File: src/rtl/multicycle_control.sv
// Multicycle RISC-V control unit: Moore FSM sequencing fetch, decode, memory,
// ALU and branch steps, plus ALUControl and ImmSrc decode. An optional memory
// handshake (MemReady) stretches FETCH, MEMREAD and MEMWRITE.
module multicycle_control #(
  parameter int unsigned MEM_WAIT_EN = 1
) (
  input  logic       clk,
  input  logic       rst_n,
  input  logic [6:0] op,
  input  logic [2:0] funct3,
  input  logic       funct7_5,
  input  logic       Zero,
  input  logic       MemReady,
  output logic       PCWrite,
  output logic       AdrSrc,
  output logic       IRWrite,
  output logic       MemWrite,
  output logic       RegWrite,
  output logic [1:0] ResultSrc,
  output logic [1:0] ALUSrcA,
  output logic [1:0] ALUSrcB,
  output logic [2:0] ALUControl,
  output logic [1:0] ImmSrc,
  output logic       Illegal
);

  typedef enum logic [3:0] {
    StFetch,
    StDecode,
    StMemAdr,
    StMemRead,
    StMemWb,
    StMemWrite,
    StExecR,
    StExecI,
    StAluWb,
    StBeq,
    StJal,
    StTrap
  } state_e;

  typedef enum logic [1:0] {
    AluOpAdd,
    AluOpSub,
    AluOpFunct
  } alu_op_e;

  localparam logic [6:0] OpLoad   = 7'b0000011;
  localparam logic [6:0] OpStore  = 7'b0100011;
  localparam logic [6:0] OpRType  = 7'b0110011;
  localparam logic [6:0] OpIType  = 7'b0010011;
  localparam logic [6:0] OpBranch = 7'b1100011;
  localparam logic [6:0] OpJal    = 7'b1101111;

  state_e     r_state;
  state_e     w_state_next;
  alu_op_e    w_alu_op;
  logic       w_mem_ready;

  // Ungated datapath enables; the write strobes are masked by reset below.
  logic       w_pc_write;
  logic       w_ir_write;
  logic       w_mem_write;
  logic       w_reg_write;
  logic       w_illegal;

  // With the wait feature disabled every memory access completes in one cycle.
  assign w_mem_ready = (MEM_WAIT_EN != 0) ? MemReady : 1'b1;

  // State register; reset aborts whatever instruction is in flight.
  always_ff @(posedge clk or negedge rst_n) begin
    if (!rst_n) begin
      r_state <= StFetch;
    end else begin
      r_state <= w_state_next;
    end
  end

  // Next-state sequencing.
  always_comb begin
    w_state_next = r_state;
    unique case (r_state)
      StFetch: begin
        if (w_mem_ready) w_state_next = StDecode;
      end
      StDecode: begin
        unique case (op)
          OpLoad, OpStore: w_state_next = StMemAdr;
          OpRType:         w_state_next = StExecR;
          OpIType:         w_state_next = StExecI;
          OpBranch:        w_state_next = StBeq;
          OpJal:           w_state_next = StJal;
          default:         w_state_next = StTrap;
        endcase
      end
      StMemAdr:   w_state_next = op[5] ? StMemWrite : StMemRead;
      StMemRead: begin
        if (w_mem_ready) w_state_next = StMemWb;
      end
      StMemWb:    w_state_next = StFetch;
      StMemWrite: begin
        if (w_mem_ready) w_state_next = StFetch;
      end
      StExecR:    w_state_next = StAluWb;
      StExecI:    w_state_next = StAluWb;
      StAluWb:    w_state_next = StFetch;
      StBeq:      w_state_next = StFetch;
      StJal:      w_state_next = StAluWb;
      StTrap:     w_state_next = StTrap;
      default:    w_state_next = StFetch;
    endcase
  end

  // Per-state datapath controls; anything not driven by a state stays 0.
  always_comb begin
    w_pc_write  = 1'b0;
    w_ir_write  = 1'b0;
    w_mem_write = 1'b0;
    w_reg_write = 1'b0;
    w_illegal   = 1'b0;
    AdrSrc      = 1'b0;
    ResultSrc   = 2'b00;
    ALUSrcA     = 2'b00;
    ALUSrcB     = 2'b00;
    w_alu_op    = AluOpAdd;
    unique case (r_state)
      StFetch: begin
        ALUSrcB    = 2'b10;
        ResultSrc  = 2'b10;
        // PC+4 and the instruction latch only once memory has delivered.
        w_ir_write = w_mem_ready;
        w_pc_write = w_mem_ready;
      end
      StDecode: begin
        ALUSrcA = 2'b01;
        ALUSrcB = 2'b01;
      end
      StMemAdr: begin
        ALUSrcA = 2'b10;
        ALUSrcB = 2'b01;
      end
      StMemRead: begin
        AdrSrc = 1'b1;
      end
      StMemWb: begin
        ResultSrc   = 2'b01;
        w_reg_write = 1'b1;
      end
      StMemWrite: begin
        AdrSrc      = 1'b1;
        w_mem_write = 1'b1;
      end
      StExecR: begin
        ALUSrcA  = 2'b10;
        w_alu_op = AluOpFunct;
      end
      StExecI: begin
        ALUSrcA  = 2'b10;
        ALUSrcB  = 2'b01;
        w_alu_op = AluOpFunct;
      end
      StAluWb: begin
        w_reg_write = 1'b1;
      end
      StBeq: begin
        ALUSrcA    = 2'b10;
        w_alu_op   = AluOpSub;
        w_pc_write = Zero;
      end
      StJal: begin
        ALUSrcA    = 2'b01;
        ALUSrcB    = 2'b10;
        w_pc_write = 1'b1;
      end
      StTrap: begin
        w_illegal = 1'b1;
      end
      default: ;
    endcase
  end

  // ALU function select; only R-type (op[5]=1) can request subtract via funct7.
  always_comb begin
    ALUControl = 3'b000;
    unique case (w_alu_op)
      AluOpAdd: ALUControl = 3'b000;
      AluOpSub: ALUControl = 3'b001;
      AluOpFunct: begin
        unique case (funct3)
          3'b000:  ALUControl = (funct7_5 & op[5]) ? 3'b001 : 3'b000;
          3'b010:  ALUControl = 3'b101;
          3'b110:  ALUControl = 3'b011;
          3'b111:  ALUControl = 3'b010;
          default: ALUControl = 3'b000;
        endcase
      end
      default: ALUControl = 3'b000;
    endcase
  end

  // Immediate format follows the opcode alone, independent of state.
  always_comb begin
    ImmSrc = 2'b00;
    unique case (op)
      OpStore:  ImmSrc = 2'b01;
      OpBranch: ImmSrc = 2'b10;
      OpJal:    ImmSrc = 2'b11;
      default:  ImmSrc = 2'b00;
    endcase
  end

  // Reset masks all write strobes combinationally, whatever MemReady does.
  assign PCWrite  = rst_n & w_pc_write;
  assign IRWrite  = rst_n & w_ir_write;
  assign MemWrite = rst_n & w_mem_write;
  assign RegWrite = rst_n & w_reg_write;
  assign Illegal  = rst_n & w_illegal;

endmodule
File: config.mk
export PLATFORM = asap7
export DESIGN_NAME = multicycle_control
export DESIGN_NICKNAME = d
export VERILOG_FILES = /design/src/rtl/multicycle_control.sv
export SDC_FILE = /design/constraint.sdc
export NUM_CORES = 1
export LEC_CHECK = 0
export BUFFER_PORTS_ARGS = -buffer_cell BUFx2_ASAP7_75t_R
export CORE_MARGIN = 2.5
export CORE_UTILIZATION = 36
export CORNER = BC
export DETAILED_ROUTE_END_ITERATION = 8
export SYNTH_ARGS = -nofsm -noshare
export SYNTH_HDL_FRONTEND = slang
export SYNTH_SLANG_ARGS = --single-unit
export TNS_END_PERCENT = 5
File: constraint.sdc
# times in ps, capacitances in fF
create_clock -name clk -period 220 [get_ports clk]
set_input_delay 11 -clock clk [delete_from_list [all_inputs] [get_ports clk]]
set_output_delay 11 -clock clk [all_outputs]
set_load 1 [all_outputs]
File: asap7_excerpts/config.mk
# From asap7/config.mk (excerpt)
# A value set with ?= is a default, which the design's own settings replace.
export DONT_USE_CELLS          = *x1p*_ASAP7* *xp*_ASAP7*
export DONT_USE_CELLS          += SDF* ICG*
export PLACE_DENSITY ?= 0.60
export MIN_ROUTING_LAYER       ?= M2
export MIN_CLK_ROUTING_LAYER   ?= M4
export MAX_ROUTING_LAYER       ?= M7
File: asap7_excerpts/tech.lef
# From asap7/lef/asap7_tech_1x_201209.lef (excerpt)
LAYER M1
  TYPE ROUTING ;
  DIRECTION VERTICAL ;
  PITCH 0.036 ;
  WIDTH 0.018 ;
END M1
LAYER M2
  TYPE ROUTING ;
  DIRECTION HORIZONTAL ;
  WIDTH 0.018 ;
  PITCH 0.045 0.036 ;
END M2
LAYER M3
  TYPE ROUTING ;
  DIRECTION VERTICAL ;
  PITCH 0.036 ;
  WIDTH 0.018 ;
END M3
LAYER M4
  TYPE ROUTING ;
  DIRECTION HORIZONTAL ;
  PITCH 0.048 ;
  WIDTH 0.024 ;
END M4
LAYER M5
  TYPE ROUTING ;
  DIRECTION VERTICAL ;
  PITCH 0.048 ;
  WIDTH 0.024 ;
END M5
LAYER M6
  TYPE ROUTING ;
  DIRECTION HORIZONTAL ;
  PITCH 0.064 ;
  WIDTH 0.032 ;
END M6
LAYER M7
  TYPE ROUTING ;
  DIRECTION VERTICAL ;
  PITCH 0.064 ;
  WIDTH 0.032 ;
  TYPE ROUTING ;
  DIRECTION VERTICAL ;
END M7
# From asap7/lef/asap7sc7p5t_28_R_1x_220121a.lef (excerpt)
SITE asap7sc7p5t
  CLASS CORE ;
  SIZE 0.054 BY 0.270 ;
END asap7sc7p5t
File: asap7_excerpts/setRC.tcl
# From asap7/setRC.tcl (excerpt)
# kohm/um and fF/um, for estimates until the routed wires are extracted.
set_layer_rc -layer M2 -resistance 4.62311E-02 -capacitance 1.84542E-01
set_layer_rc -layer M3 -resistance 3.63251E-02 -capacitance 1.53955E-01
set_layer_rc -layer M4 -resistance 2.03083E-02 -capacitance 1.89434E-01
set_layer_rc -layer M5 -resistance 1.93005E-02 -capacitance 1.71593E-01
set_layer_rc -layer M6 -resistance 1.18619E-02 -capacitance 1.76146E-01
set_layer_rc -layer M7 -resistance 1.25311E-02 -capacitance 1.47030E-01
set_wire_rc -signal -resistance 3.23151E-02 -capacitance 1.73323E-01
set_wire_rc -clock -resistance 5.13971E-02 -capacitance 1.44549E-01
File: asap7_excerpts/cells.lib
/* Excerpt of the cell library that the flow read, with its values unchanged. Cells: for some kinds
   of gate, the type with the most instances after synthesis (run 1). It also covers part of the
   worst setup path after layout (run 1). Some of that path's arcs have their delay table, with only
   the index points near the path's slews and loads. Further tables are examples, with their first
   few index points only. Units and nominal conditions, the same in each file, are given once.
   Everything else is left out. */
/* asap7/lib/NLDM/asap7sc7p5t_AO_RVT_FF_nldm_211120.lib.gz */
library (asap7sc7p5t_AO_RVT_FF_nldm_211120) {
  delay_model : table_lookup;
  capacitive_load_unit (1,ff);
  leakage_power_unit : "1pW";
  time_unit : "1ps";
  voltage_unit : "1V";
  nom_temperature : 0;
  nom_voltage : 0.77;
  operating_conditions (PVT_0P77V_0C) {
    process : 1;
    temperature : 0;
    voltage : 0.77;
  }
  cell (AO21x1_ASAP7_75t_R) {
    area : 0.08748;
    leakage_power () {
      value : 82.0151;
    }
    pin (Y) {
      direction : output;
      function : "(A1 * A2) + (B)";
    }
    pin (A1) {
      direction : input;
      capacitance : 0.620008;
    }
    pin (A2) {
      direction : input;
      capacitance : 0.634173;
    }
    pin (B) {
      direction : input;
      capacitance : 0.634463;
    }
  }
}
/* asap7/lib/NLDM/asap7sc7p5t_INVBUF_RVT_FF_nldm_220122.lib.gz */
library (asap7sc7p5t_INVBUF_RVT_FF_nldm_211120) {
  lu_table_template (delay_template_7x7_x1) {
    variable_1 : input_net_transition;
    variable_2 : total_output_net_capacitance;
  }
  cell (BUFx2_ASAP7_75t_R) {
    area : 0.0729;
    pin (Y) {
      direction : output;
      function : "A";
      timing () {
        related_pin : "A";
        timing_sense : positive_unate;
        timing_type : combinational;
        cell_rise (delay_template_7x7_x1) {
          index_1 ("5, 10, 20");
          index_2 ("1.44, 2.88, 5.76");
          values ( \
            "12.833, 15.1458, 19.2469", \
            "14.375, 16.6819, 20.7855", \
            "17.1077, 19.4002, 23.4934" \
          );
        }
      }
    }
    pin (A) {
      direction : input;
      capacitance : 0.577042;
    }
  }
  cell (INVx1_ASAP7_75t_R) {
    area : 0.04374;
    leakage_power () {
      value : 32.6162;
    }
    pin (Y) {
      direction : output;
      function : "!A";
      timing () {
        related_pin : "A";
        timing_sense : negative_unate;
        timing_type : combinational;
        cell_rise (delay_template_7x7_x1) {
          index_1 ("20, 40, 80");
          index_2 ("1.44, 2.88, 5.76");
          values ( \
            "11.5546, 16.0743, 23.6779", \
            "15.3862, 21.4407, 30.6086", \
            "20.7902, 28.861, 41.2033" \
          );
        }
      }
    }
    pin (A) {
      direction : input;
      capacitance : 0.683716;
    }
  }
}
/* asap7/lib/NLDM/asap7sc7p5t_SIMPLE_RVT_FF_nldm_211120.lib.gz */
library (asap7sc7p5t_SIMPLE_RVT_FF_nldm_250407) {
  lu_table_template (delay_template_7x7) {
    variable_1 : input_net_transition;
    variable_2 : total_output_net_capacitance;
  }
  cell (AND2x2_ASAP7_75t_R) {
    area : 0.08748;
    pin (Y) {
      direction : output;
      function : "(A * B)";
      timing () {
        related_pin : "B";
        timing_sense : positive_unate;
        timing_type : combinational;
        cell_rise (delay_template_7x7) {
          index_1 ("10, 20, 40");
          index_2 ("1.44, 2.88");
          values ( \
            "16.0074, 18.5079", \
            "18.674, 21.1732", \
            "22.2, 24.7497" \
          );
        }
      }
    }
    pin (A) {
      direction : input;
      capacitance : 0.565527;
    }
    pin (B) {
      direction : input;
      capacitance : 0.577011;
    }
  }
  cell (AND3x1_ASAP7_75t_R) {
    area : 0.08748;
    cell_leakage_power : 64.4823;
    leakage_power () {
      value : 64.4823;
    }
    pin (Y) {
      direction : output;
      function : "(A * B * C)";
    }
    pin (A) {
      direction : input;
      capacitance : 0.653322;
    }
    pin (B) {
      direction : input;
      capacitance : 0.612447;
    }
    pin (C) {
      direction : input;
      capacitance : 0.645417;
    }
  }
  cell (AND4x1_ASAP7_75t_R) {
    area : 0.10206;
    pin (Y) {
      direction : output;
      function : "(A * B * C * D)";
      timing () {
        related_pin : "D";
        timing_sense : positive_unate;
        timing_type : combinational;
        cell_rise (delay_template_7x7) {
          index_1 ("5, 10");
          index_2 ("0.72, 1.44");
          values ( \
            "21.5407, 24.4278", \
            "22.1376, 25.022" \
          );
        }
      }
    }
    pin (A) {
      direction : input;
      capacitance : 0.65759;
    }
    pin (B) {
      direction : input;
      capacitance : 0.613859;
    }
    pin (C) {
      direction : input;
      capacitance : 0.612111;
    }
    pin (D) {
      direction : input;
      capacitance : 0.630056;
    }
  }
  cell (NAND2x1_ASAP7_75t_R) {
    area : 0.08748;
    cell_leakage_power : 73.0228;
    leakage_power () {
      value : 73.0228;
    }
    pin (Y) {
      direction : output;
      function : "(!A) + (!B)";
    }
    pin (A) {
      direction : input;
      capacitance : 1.07898;
    }
    pin (B) {
      direction : input;
      capacitance : 1.08055;
    }
  }
  cell (OR2x2_ASAP7_75t_R) {
    area : 0.08748;
    pin (Y) {
      direction : output;
      function : "(A) + (B)";
      timing () {
        related_pin : "A";
        timing_sense : positive_unate;
        timing_type : combinational;
        cell_rise (delay_template_7x7) {
          index_1 ("10, 20");
          index_2 ("1.44, 2.88");
          values ( \
            "15.8444, 18.1936", \
            "18.7859, 21.135" \
          );
        }
      }
    }
    pin (A) {
      direction : input;
      capacitance : 0.574119;
    }
    pin (B) {
      direction : input;
      capacitance : 0.572042;
    }
  }
}
/* asap7/lib/NLDM/asap7sc7p5t_SEQ_RVT_FF_nldm_220123.lib */
library (asap7sc7p5t_SEQ_RVT_FF_nldm_220123) {
  lu_table_template (delay_template_7x7) {
    variable_1 : input_net_transition;
    variable_2 : total_output_net_capacitance;
  }
  power_lut_template (passive_power_template_7x1) {
    variable_1 : input_transition_time;
  }
  cell (DFFASRHQNx1_ASAP7_75t_R) {
    area : 0.37908;
    leakage_power () {
      value : 190.671;
    }
    pin (QN) {
      direction : output;
      function : "IQN";
      timing () {
        related_pin : "CLK";
        timing_sense : non_unate;
        timing_type : rising_edge;
        cell_fall (delay_template_7x7) {
          index_1 ("5, 10");
          index_2 ("5.76, 11.52");
          values ( \
            "56.3899, 71.9257", \
            "57.9249, 73.4601" \
          );
        }
      }
    }
    pin (CLK) {
      direction : input;
      capacitance : 0.503152;
      internal_power () {
        when : "(!D * !RESETN * !SETN * !QN)";
        rise_power (passive_power_template_7x1) {
          index_1 ("5, 10");
          values ( \
            "0.3345, 0.32966" \
          );
        }
      }
    }
    pin (D) {
      direction : input;
      capacitance : 0.623429;
    }
    pin (RESETN) {
      direction : input;
      capacitance : 0.802909;
    }
    pin (SETN) {
      direction : input;
      capacitance : 1.16446;
    }
    ff (IQN,IQNN) {
      clear : "!SETN";
      clocked_on : "CLK";
      next_state : "!D";
      preset : "!RESETN";
    }
  }
}
== Cells and area after synthesis (run 1), for the excerpt's cell types ==
{| class="wikitable"
|+ Cells by type
! cell type !! number !! area (um^2)
|-
| AND3x1 || 11 || 0.962
|-
| INVx1 || 9 || 0.394
|-
| AND2x2 || 8 || 0.700
|-
| AO21x1 || 7 || 0.612
|-
| NAND2x1 || 5 || 0.437
|-
| DFFASRHQNx1 || 4 || 1.516
|-
| OR2x2 || 3 || 0.262
|-
| AND4x1 || 2 || 0.204
|-
| BUFx2 || 2 || 0.146
|-
| other types (22) || 34 || 4.010
|-
| all cells || 85 || 9.244
|}

== Cell delays on the worst setup path of the routed design (run 1) ==
Extracted parasitics: loads include the wires, and delays are computed at the effective capacitance, not at the whole load.

* Kind: register to output
* Launch clock arrival: 24.8 ps

{| class="wikitable"
|+ Arc by arc
! cell type !! arc !! transitions !! wire delay to the input (ps) !! input transition (ps) !! output load (fF) !! cell delay (ps)
|-
| DFFASRHQNx1 || CLK -> QN || rise -> fall || 0.0 || 6.8 || 7.55 || 61.2
|-
| INVx1 || A -> Y || fall -> rise || 1.1 || 51.5 || 4.06 || 27.5
|-
| AND2x2 || B -> Y || rise -> rise || 0.4 || 36.7 || 2.18 || 22.9
|-
| OR2x2 || A -> Y || rise -> rise || 0.1 || 11.3 || 1.37 || 16.1
|-
| AND4x1 || D -> Y || rise -> rise || 0.1 || 7.7 || 0.69 || 21.7
|-
| BUFx2 || A -> Y || rise -> rise || 0.1 || 10.8 || 1.33 || 14.3
|}

* Arrival time: 190.4 ps
* Data required time: 209.0 ps
* Path slack: 18.6 ps

==> results.sh, run 1 <==
export IMPL_status="finished clean"
export IMPL_rsz0062_at_grt="false"
export IMPL_drt_initial_drc_count=9
export IMPL_placedCellCount=155
export IMPL_antenna_left=0
export IMPL_critPathCaptureType="primary output"
export IMPL_r2r_slack_ps=44
export IMPL_power_density_nw_per_um2=35200
export IMPL_finalSetupTns_ps=0
export IMPL_fp_dieArea_um2=101
export IMPL_timing_hold_ws_ps=10.6
export IMPL_p_clk_frac=0.063
export IMPL_p_int_mw=0.259
export IMPL_reg2reg_depth=4
export IMPL_synth_seq_area_share=0.164
export IMPL_fin_area_um2=13.0
export IMPL_io_buffers=31
export IMPL_tightest_slew_ps=76.2
export IMPL_nets=141
export IMPL_final_cells=160
export IMPL_cts_resized=0
export IMPL_io_pins=32
export IMPL_crit_cells=5
export IMPL_routedWlPerCell_um=1.71
export IMPL_ys_ff_latch=4
export IMPL_cts_root_buffer="BUFx2"
export IMPL_crit_type="flop to primary output"
export IMPL_antenna_diode_count=0
export IMPL_cpPeakStageDelay_ps=61
export IMPL_finalPower_mw=0.458
export IMPL_die_x_um=10.1
export IMPL_slowest_stage="DFFASRHQNx1"
export IMPL_start_util=0.379
export IMPL_drc=0
export IMPL_sw_frac_of_total=0.433
export IMPL_skew_ps=1.03
export IMPL_critPathMaxFanout=9
export IMPL_area_growth_pct=40.5
export IMPL_ir_drop_mv=11.7
export IMPL_drt_pass1_iterations=3
export IMPL_grt_pass1_vias=873
export IMPL_grt_max_degree=13
export IMPL_drt_wl_total_um=274
export IMPL_drive_gt1_frac=0.516
export IMPL_die_height_um=10.1
export IMPL_hold_viol=0
export IMPL_grt_pass1_wl_um=433
export IMPL_power_frac_seq=0.176
export IMPL_cts_setup_buffers=0
export IMPL_cts_max_path_buffers=2
export IMPL_power_leakage_nw=7.80
export IMPL_ys_warn_count=1
export IMPL_power_frac_comb=0.761
export IMPL_crit_chain="INVx1, AND2x2, OR2x2, AND4x1, BUFx2"
export IMPL_cp_startpoint="r_state[2]"
export IMPL_period_minus_slack_ps=201
export IMPL_path_delay_family="flip-flops"
export IMPL_cts_buffers=3
export IMPL_r2r_start="r_state[0]"
export IMPL_placed_cell_area_um2=12.6
export IMPL_fmax_mhz=4970
export IMPL_endpoint="RegWrite"
export IMPL_holdBufCountCts=2
export IMPL_maxCapViolCount=0
export IMPL_rows=18
export IMPL_synth_cell_types=31
export IMPL_reg_largest_list="r_state (4)"
export IMPL_hold_class="input pin to async pin"
export IMPL_synth_avg_cell_area_um2=0.109
export IMPL_startpoint_type="flop"
export IMPL_clock_sink_count=4
export IMPL_required_ps=209
export IMPL_num_vias=932
export IMPL_fillers=156
export IMPL_largest_register_ffs=4
export IMPL_cp_data_arrival_time_ps=190
export IMPL_final_max_slew_viol_count=0
export IMPL_clkLatencyLatePin_ps=25
export IMPL_regMostFlops="r_state"
export IMPL_dp_hpwl_um=236
export IMPL_path_buf_inv=2
export IMPL_cts_clk_slew_worst_paths_ps=7
export IMPL_overflow=0
export IMPL_syn_inst=85
export IMPL_coreArea_um2=24.4
export IMPL_power_switching_mw=0.198
export IMPL_maxSlewHeadroom=0.762
export IMPL_tritoncts="done"
export IMPL_grt_total_usage=0.0335
export IMPL_vias_per_cell=5.83
export IMPL_gp_congestion=0.470
export IMPL_htreeDepth=1
export IMPL_setup_viol=0
export IMPL_synth_area_um2=9.24
export IMPL_min_period_over_period=0.915
export IMPL_r2r_end="r_state[1]"
worst min-delay path by stage:
stage,startpoint,end,slack [ps],depth (start not counted)
6_report,rst_n,r_state[0],11,3
5_1_grt,rst_n,r_state[0],11,3
4_1_cts,rst_n,r_state[1],10,3
3_5_place_dp,rst_n,r_state[2],16,1
3_3_place_gp,rst_n,r_state[2],16,1
2_1_floorplan,rst_n,r_state[0],-6,0
cells in the mapped netlist:
cell type,n,area share
AND3x1,11,0.10
INVx1,9,0.043
AND2x2,8,0.076
AO21x1,7,0.066
AO32x1,5,0.063
NAND2x1,5,0.047
DFFASRHQNx1,4,0.16
NOR2x1,4,0.038
OA211x2,4,0.050
OR2x2,3,0.028
AND4x1,2,0.022
BUFx2,2,0.016
INVx2,2,0.013
OR5x1,2,0.025
AND2x4,1,0.016
AND3x2,1,0.011
AND3x4,1,0.022
AND5x1,1,0.013
AO21x2,1,0.011
AO221x1,1,0.016
AOI22x1,1,0.016
BUFx4f,1,0.013
BUFx6f,1,0.016
NAND3x1,1,0.017
OA21x2,1,0.011
OAI22x1,1,0.016
OR3x1,1,0.0095
TIEHIx1,1,0.0047
XNOR2x2,1,0.017
XOR2x1,1,0.019
XOR2x2,1,0.017
logic make-up after synthesis:
group           synth area share
simple gates               0.429
compound gates             0.249
buf+inv                   0.0994
flops                      0.164
xor+xnor                  0.0536
other cells              0.00473
layer usage:
layer  vias to the layer above  GRT usage  wire, um
M7                           -          0         0
M6                           0          0         0
M5                           0     0.0150        14
M4                          20     0.0221        34
M3                          52     0.0661       135
M2                         482     0.0608        91
M1                         378          -         -
through the flow:
step	setup slack, ps	util
finish	18.6	0.532
global route	9.59	0.532
CTS	17.3	0.532
detailed placement	45.1	0.517
global placement	44.6	0.517
floorplan	67.2	-
worst min-delay path, delay by kind of cell:
kind	cells	cell delay [ps]
buf+inv	3	44
power groups by stage:
stage               sequential [mW]  clock [mW]  combinational, mW
floorplan                    0.0671           0              0.286
global placement             0.0810           0              0.350
detailed placement           0.0811           0              0.351
CTS                          0.0809      0.0292              0.352
global route                 0.0831      0.0312              0.365
finish                       0.0807      0.0287              0.348
cells in the final DEF (no fill, tap or decap), drive strengths merged, types with 2 or more instances in the layout:
master and n:
NOR2 4, AO21 8, INV 11, TIEHI 4, OA211 4, XOR2 2, OR2 3, NAND2 5
DFFASRHQN 4, AND3 13, AO32 5, AND2 9, BUF 40, AND4 2, OR5 2
area by class of cell:
type / instances / area (um2) / share of cell area
multi-input combinational: 65 / 6.77 / 0.521
timing repair buffer: 37 / 2.76 / 0.212
sequential: 4 / 1.52 / 0.117
tap: 36 / 1.05 / 0.0808
inverter: 11 / 0.510 / 0.0393
clock buffer: 3 / 0.219 / 0.0168
tie: 4 / 0.175 / 0.0135
Note: power is estimated with default switching activity, not from simulation.
==> inputs of run 2 (changes only) <==
- REMOVE_ABC_BUFFERS: unset -> 1
==> results.sh, run 2 (synthesized netlist as in run 1, its figures left out) <==
export IMPL_status="finished clean"
export IMPL_r2r_start="r_state[2]"
export IMPL_regMostFlops="r_state"
export IMPL_required_ps=209
export IMPL_power_leakage_nw=7.80
export IMPL_critPathCaptureType="primary output"
export IMPL_placedCellCount=155
export IMPL_die_height_um=10.1
export IMPL_drt_wl_total_um=264
export IMPL_skew_ps=0.684
export IMPL_clkLatencyLatePin_ps=25
export IMPL_fin_area_um2=13.0
export IMPL_ir_drop_mv=10.6
export IMPL_wl_m2_um=87
export IMPL_min_period_over_period=0.874
export IMPL_num_vias=921
export IMPL_fin_ws_ps=27.8
export IMPL_start_util=0.379
export IMPL_p_clk_frac=0.061
export IMPL_coreArea_um2=24.4
export IMPL_htreeDepth=1
export IMPL_cts_root_buffer="BUFx2"
export IMPL_io_pins=32
export IMPL_io_buffers=31
export IMPL_sw_frac_of_total=0.429
export IMPL_final_cells=160
export IMPL_cts_setup_buffers=0
export IMPL_hold_viol=0
export IMPL_startpoint_type="flop"
export IMPL_rsz0062_at_grt="false"
export IMPL_maxSlewHeadroom=0.775
export IMPL_wl_m4_um=43
export IMPL_grt_pass1_wl_um=399
export IMPL_critPathMaxFanout=11
export IMPL_cp_startpoint="r_state[0]"
export IMPL_period_minus_slack_ps=192
export IMPL_grt_max_degree=13
export IMPL_hold_class="input pin to async pin"
export IMPL_largest_register_ffs=4
export IMPL_power_frac_comb=0.777
export IMPL_m3_length_um=114
export IMPL_grt_total_usage=0.0306
export IMPL_cts_resized=0
export IMPL_power_density_nw_per_um2=34900
export IMPL_cts_clk_slew_worst_paths_ps=7
export IMPL_grt_pass1_vias=855
export IMPL_gp_congestion=0.469
export IMPL_cts_buffers=3
export IMPL_drive_gt1_frac=0.516
export IMPL_finalSetupTns_ps=0
export IMPL_drc=0
export IMPL_crit_type="flop to primary output"
export IMPL_fmax_mhz=5200
export IMPL_fillers=175
export IMPL_mostFrequentLayoutCells="BUFx2 (36), AND3x1 (11), INVx1 (9), AND2x2 (8), AO21x1 (7)"
export IMPL_antenna_left=0
export IMPL_fin_util=0.532
export IMPL_pre_cts_ws_ps=47.3
export IMPL_dp_hpwl_um=235
export IMPL_area_growth_pct=40.5
export IMPL_vias_per_cell=5.76
export IMPL_drt_initial_drc_count=7
export IMPL_cts_max_path_buffers=2
export IMPL_routedWlPerCell_um=1.65
export IMPL_tightest_slew_ps=72.1
export IMPL_cp_data_arrival_time_ps=181
export IMPL_fp_dieArea_um2=101
export IMPL_power_switching_mw=0.195
export IMPL_slowest_stage="DFFASRHQNx1"
export IMPL_cpPeakStageDelay_ps=68
export IMPL_tritoncts="done"
export IMPL_timing_hold_ws_ps=10.5
export IMPL_power_frac_seq=0.162
export IMPL_holdBufCountCts=2
export IMPL_p_int_mw=0.259
export IMPL_final_common_cell="BUFx2"
export IMPL_overflow=0
export IMPL_crit_chain="INVx2, AND2x4, AO21x1, AO21x2, BUFx2"
export IMPL_maxCapViolCount=0
export IMPL_finalPower_mw=0.453
export IMPL_antenna_diode_count=0
export IMPL_clock_sink_count=4
export IMPL_final_max_slew_viol_count=0
export IMPL_placed_cell_area_um2=12.6
export IMPL_rows=18
export IMPL_die_x_um=10.1
export IMPL_nets=141
export IMPL_reg_largest_list="r_state (4)"
export IMPL_drt_pass1_iterations=3
export IMPL_setup_viol=0
[run 2: cell counts in the layout (fill, tap and decap cells not counted)]
Identical to the previous run, type by type.
[run 2: metal layers]
| metal | GRT usage | share of wire |
|---|---|---|
| M3 | 0.0561 | 0.43 |
| M4 | 0.0213 | 0.16 |
| M5 | 0.0187 | 0.068 |
| M6 | 0 | 0 |
| M2 | 0.0552 | 0.33 |
| M7 | 0 | 0 |
[run 2: cell type report]
type,count,area [um2],share of cell area
inverter,11,0.510,0.0393
clock buffer,3,0.219,0.0168
sequential,4,1.52,0.117
tap,36,1.05,0.0808
timing repair buffer,37,2.76,0.212
tie,4,0.175,0.0135
multi-input combinational,65,6.77,0.521
[run 2: final timing paths]
check | slack, ps | cells after the start | end
setup / recovery | 28 | 5 | PCWrite
max in group asynchronous | 197 | 3 | r_state[2]
setup reg to reg | 46 | 5 | r_state[1]
hold reg to reg | 68 | 2 | r_state[2]
min in group clk | 25 | 4 | r_state[2]
hold / removal | 10 | 3 | r_state[0]
[run 2: worst max-delay path: cells and delay by family (launching register included)]
family	cells	cell delay, ps
flops	1	68
compound gates	2	32
buf+inv	2	31
simple gates	1	23
[run 2: power by group through the flow]
stage / Combinational, mW / Sequential [mW] / Clock (mW)
after floorplan: 0.237 / 0.0964 / 0
after global placement: 0.356 / 0.0739 / 0
after detailed placement: 0.357 / 0.0740 / 0
after CTS: 0.358 / 0.0738 / 0.0279
after global routing: 0.371 / 0.0761 / 0.0298
final: 0.352 / 0.0736 / 0.0277
==> inputs of run 3 (changes only) <==
- CORE_MARGIN: 2.5 -> 0.5
==> results.sh, run 3 (synthesized netlist as in run 1, its figures left out) <==
export IMPL_status="finished clean"
export IMPL_cts_buffers=3
export IMPL_skew_ps=1.26
export IMPL_tightest_slew_ps=71.3
export IMPL_area_growth_pct=40.5
export IMPL_power_leakage_nw=7.80
export IMPL_io_pins=32
export IMPL_htreeDepth=1
export IMPL_cts_root_buffer="BUFx2"
export IMPL_drt_initial_drc_count=31
export IMPL_fmax_mhz=5050
export IMPL_overflow=0
export IMPL_die_height_um=6.07
export IMPL_startpoint_type="flop"
export IMPL_required_ps=209
export IMPL_io_buffers=31
export IMPL_grt_pass1_wl_um=337
export IMPL_cpPeakStageDelay_ps=60
export IMPL_cts_resized=0
export IMPL_clock_sink_count=4
export IMPL_dp_hpwl_um=171
export IMPL_finalSetupTns_ps=0
export IMPL_gp_congestion=0.477
export IMPL_cts_clk_slew_worst_paths_ps=8
export IMPL_largest_register_ffs=4
export IMPL_ir_drop_mv=11.3
export IMPL_grt_total_usage=0.0715
export IMPL_cts_setup_buffers=0
export IMPL_min_period_over_period=0.901
export IMPL_nets=141
export IMPL_drt_wl_total_um=206
export IMPL_critPathCaptureType="primary output"
export IMPL_maxSlewHeadroom=0.777
export IMPL_cts_max_path_buffers=2
export IMPL_start_util=0.379
export IMPL_slowest_stage="DFFASRHQNx1"
export IMPL_timing_hold_ws_ps=9.23
export IMPL_die_x_um=6.07
export IMPL_hold_viol=0
export IMPL_hold_class="input pin to async pin"
export IMPL_setup_viol=0
export IMPL_fin_area_um2=13.0
export IMPL_tritoncts="done"
export IMPL_reg_largest_list="r_state (4)"
export IMPL_fin_util=0.532
export IMPL_path_buf_inv=2
export IMPL_vias_per_cell=5.69
export IMPL_fp_dieArea_um2=36.8
export IMPL_placed_cell_area_um2=12.6
export IMPL_crit_chain="INVx1, AND2x2, OR2x2, AND4x1, BUFx2"
export IMPL_pre_cts_ws_ps=48.3
export IMPL_antenna_left=0
export IMPL_final_max_slew_viol_count=0
export IMPL_critPathMaxFanout=8
export IMPL_mostFrequentLayoutCells="BUFx2 (36), AND3x1 (11), INVx1 (9), AND2x2 (8), AO21x1 (7)"
export IMPL_power_density_nw_per_um2=34900
export IMPL_clkLatencyLatePin_ps=25
export IMPL_cp_data_arrival_time_ps=187
export IMPL_final_cells=160
export IMPL_drive_gt1_frac=0.516
export IMPL_finalPower_mw=0.454
export IMPL_drt_pass1_iterations=2
export IMPL_rsz0062_at_grt="false"
export IMPL_drc=0
export IMPL_rows=18
export IMPL_final_common_cell="BUFx2"
export IMPL_crit_type="flop to primary output"
export IMPL_placedCellCount=155
export IMPL_period_minus_slack_ps=198
export IMPL_coreArea_um2=24.4
export IMPL_num_vias=911
export IMPL_regMostFlops="r_state"
export IMPL_antenna_diode_count=0
export IMPL_grt_max_degree=13
export IMPL_maxCapViolCount=0
export IMPL_routedWlPerCell_um=1.29
export IMPL_fin_ws_ps=21.8
export IMPL_grt_pass1_vias=852
export IMPL_path_delay_family="simple AND/OR/NAND/NOR gates"
[run 3: worst paths after layout]
path / cells after the start / endpoint / slack [ps] / startpoint
worst max-delay path: 5 / RegWrite / 22 / r_state[2]
worst min-delay path: 3 / r_state[1] / 9 / rst_n
worst max register to register: 4 / r_state[1] / 48 / r_state[0]
worst min register to register: 2 / r_state[2] / 66 / r_state[3]
max in group asynchronous: 3 / r_state[0] / 198 / rst_n
min in group clk: 4 / r_state[2] / 24 / op[6]
[run 3: routing by layer]
layer / wire (um) / share of wire / vias to the layer above / track usage
M7: 0 / 0 / - / 0
M6: 0 / 0 / 0 / 0
M5: 7 / 0.034 / 0 / 0.0296
M4: 19 / 0.092 / 14 / 0.0192
M3: 98 / 0.48 / 55 / 0.147
M2: 80 / 0.39 / 464 / 0.153
M1: - / - / 378 / -
[run 3: cell type report]
type                    count  area, um2
clock buffers               3      0.219
fillers                   169       11.4
inverters                  11      0.510
multi-input cells          65       6.77
flip-flops and latches      4       1.52
well taps                  36       1.05
tie cells                   4      0.175
repair buffers             37       2.76
[run 3: power breakdown]
group / switching [mW] / total, mW / internal (mW)
Sequential: 0.0327 / 0.0788 / 0.0460
Clock: 0.0108 / 0.0287 / 0.0179
Combinational: 0.151 / 0.346 / 0.195
Total: 0.194 / 0.454 / 0.259
[run 3: timing repair]
action,CTS,global route
endpoints found under the setup margin,0,0
hold endpoints to repair,4,0
hold buffers,2,0
[run 3: tightest hold or removal path, cell delays in order]
cell and delay, ps:
BUFx2 10, BUFx2 15, BUFx2 18
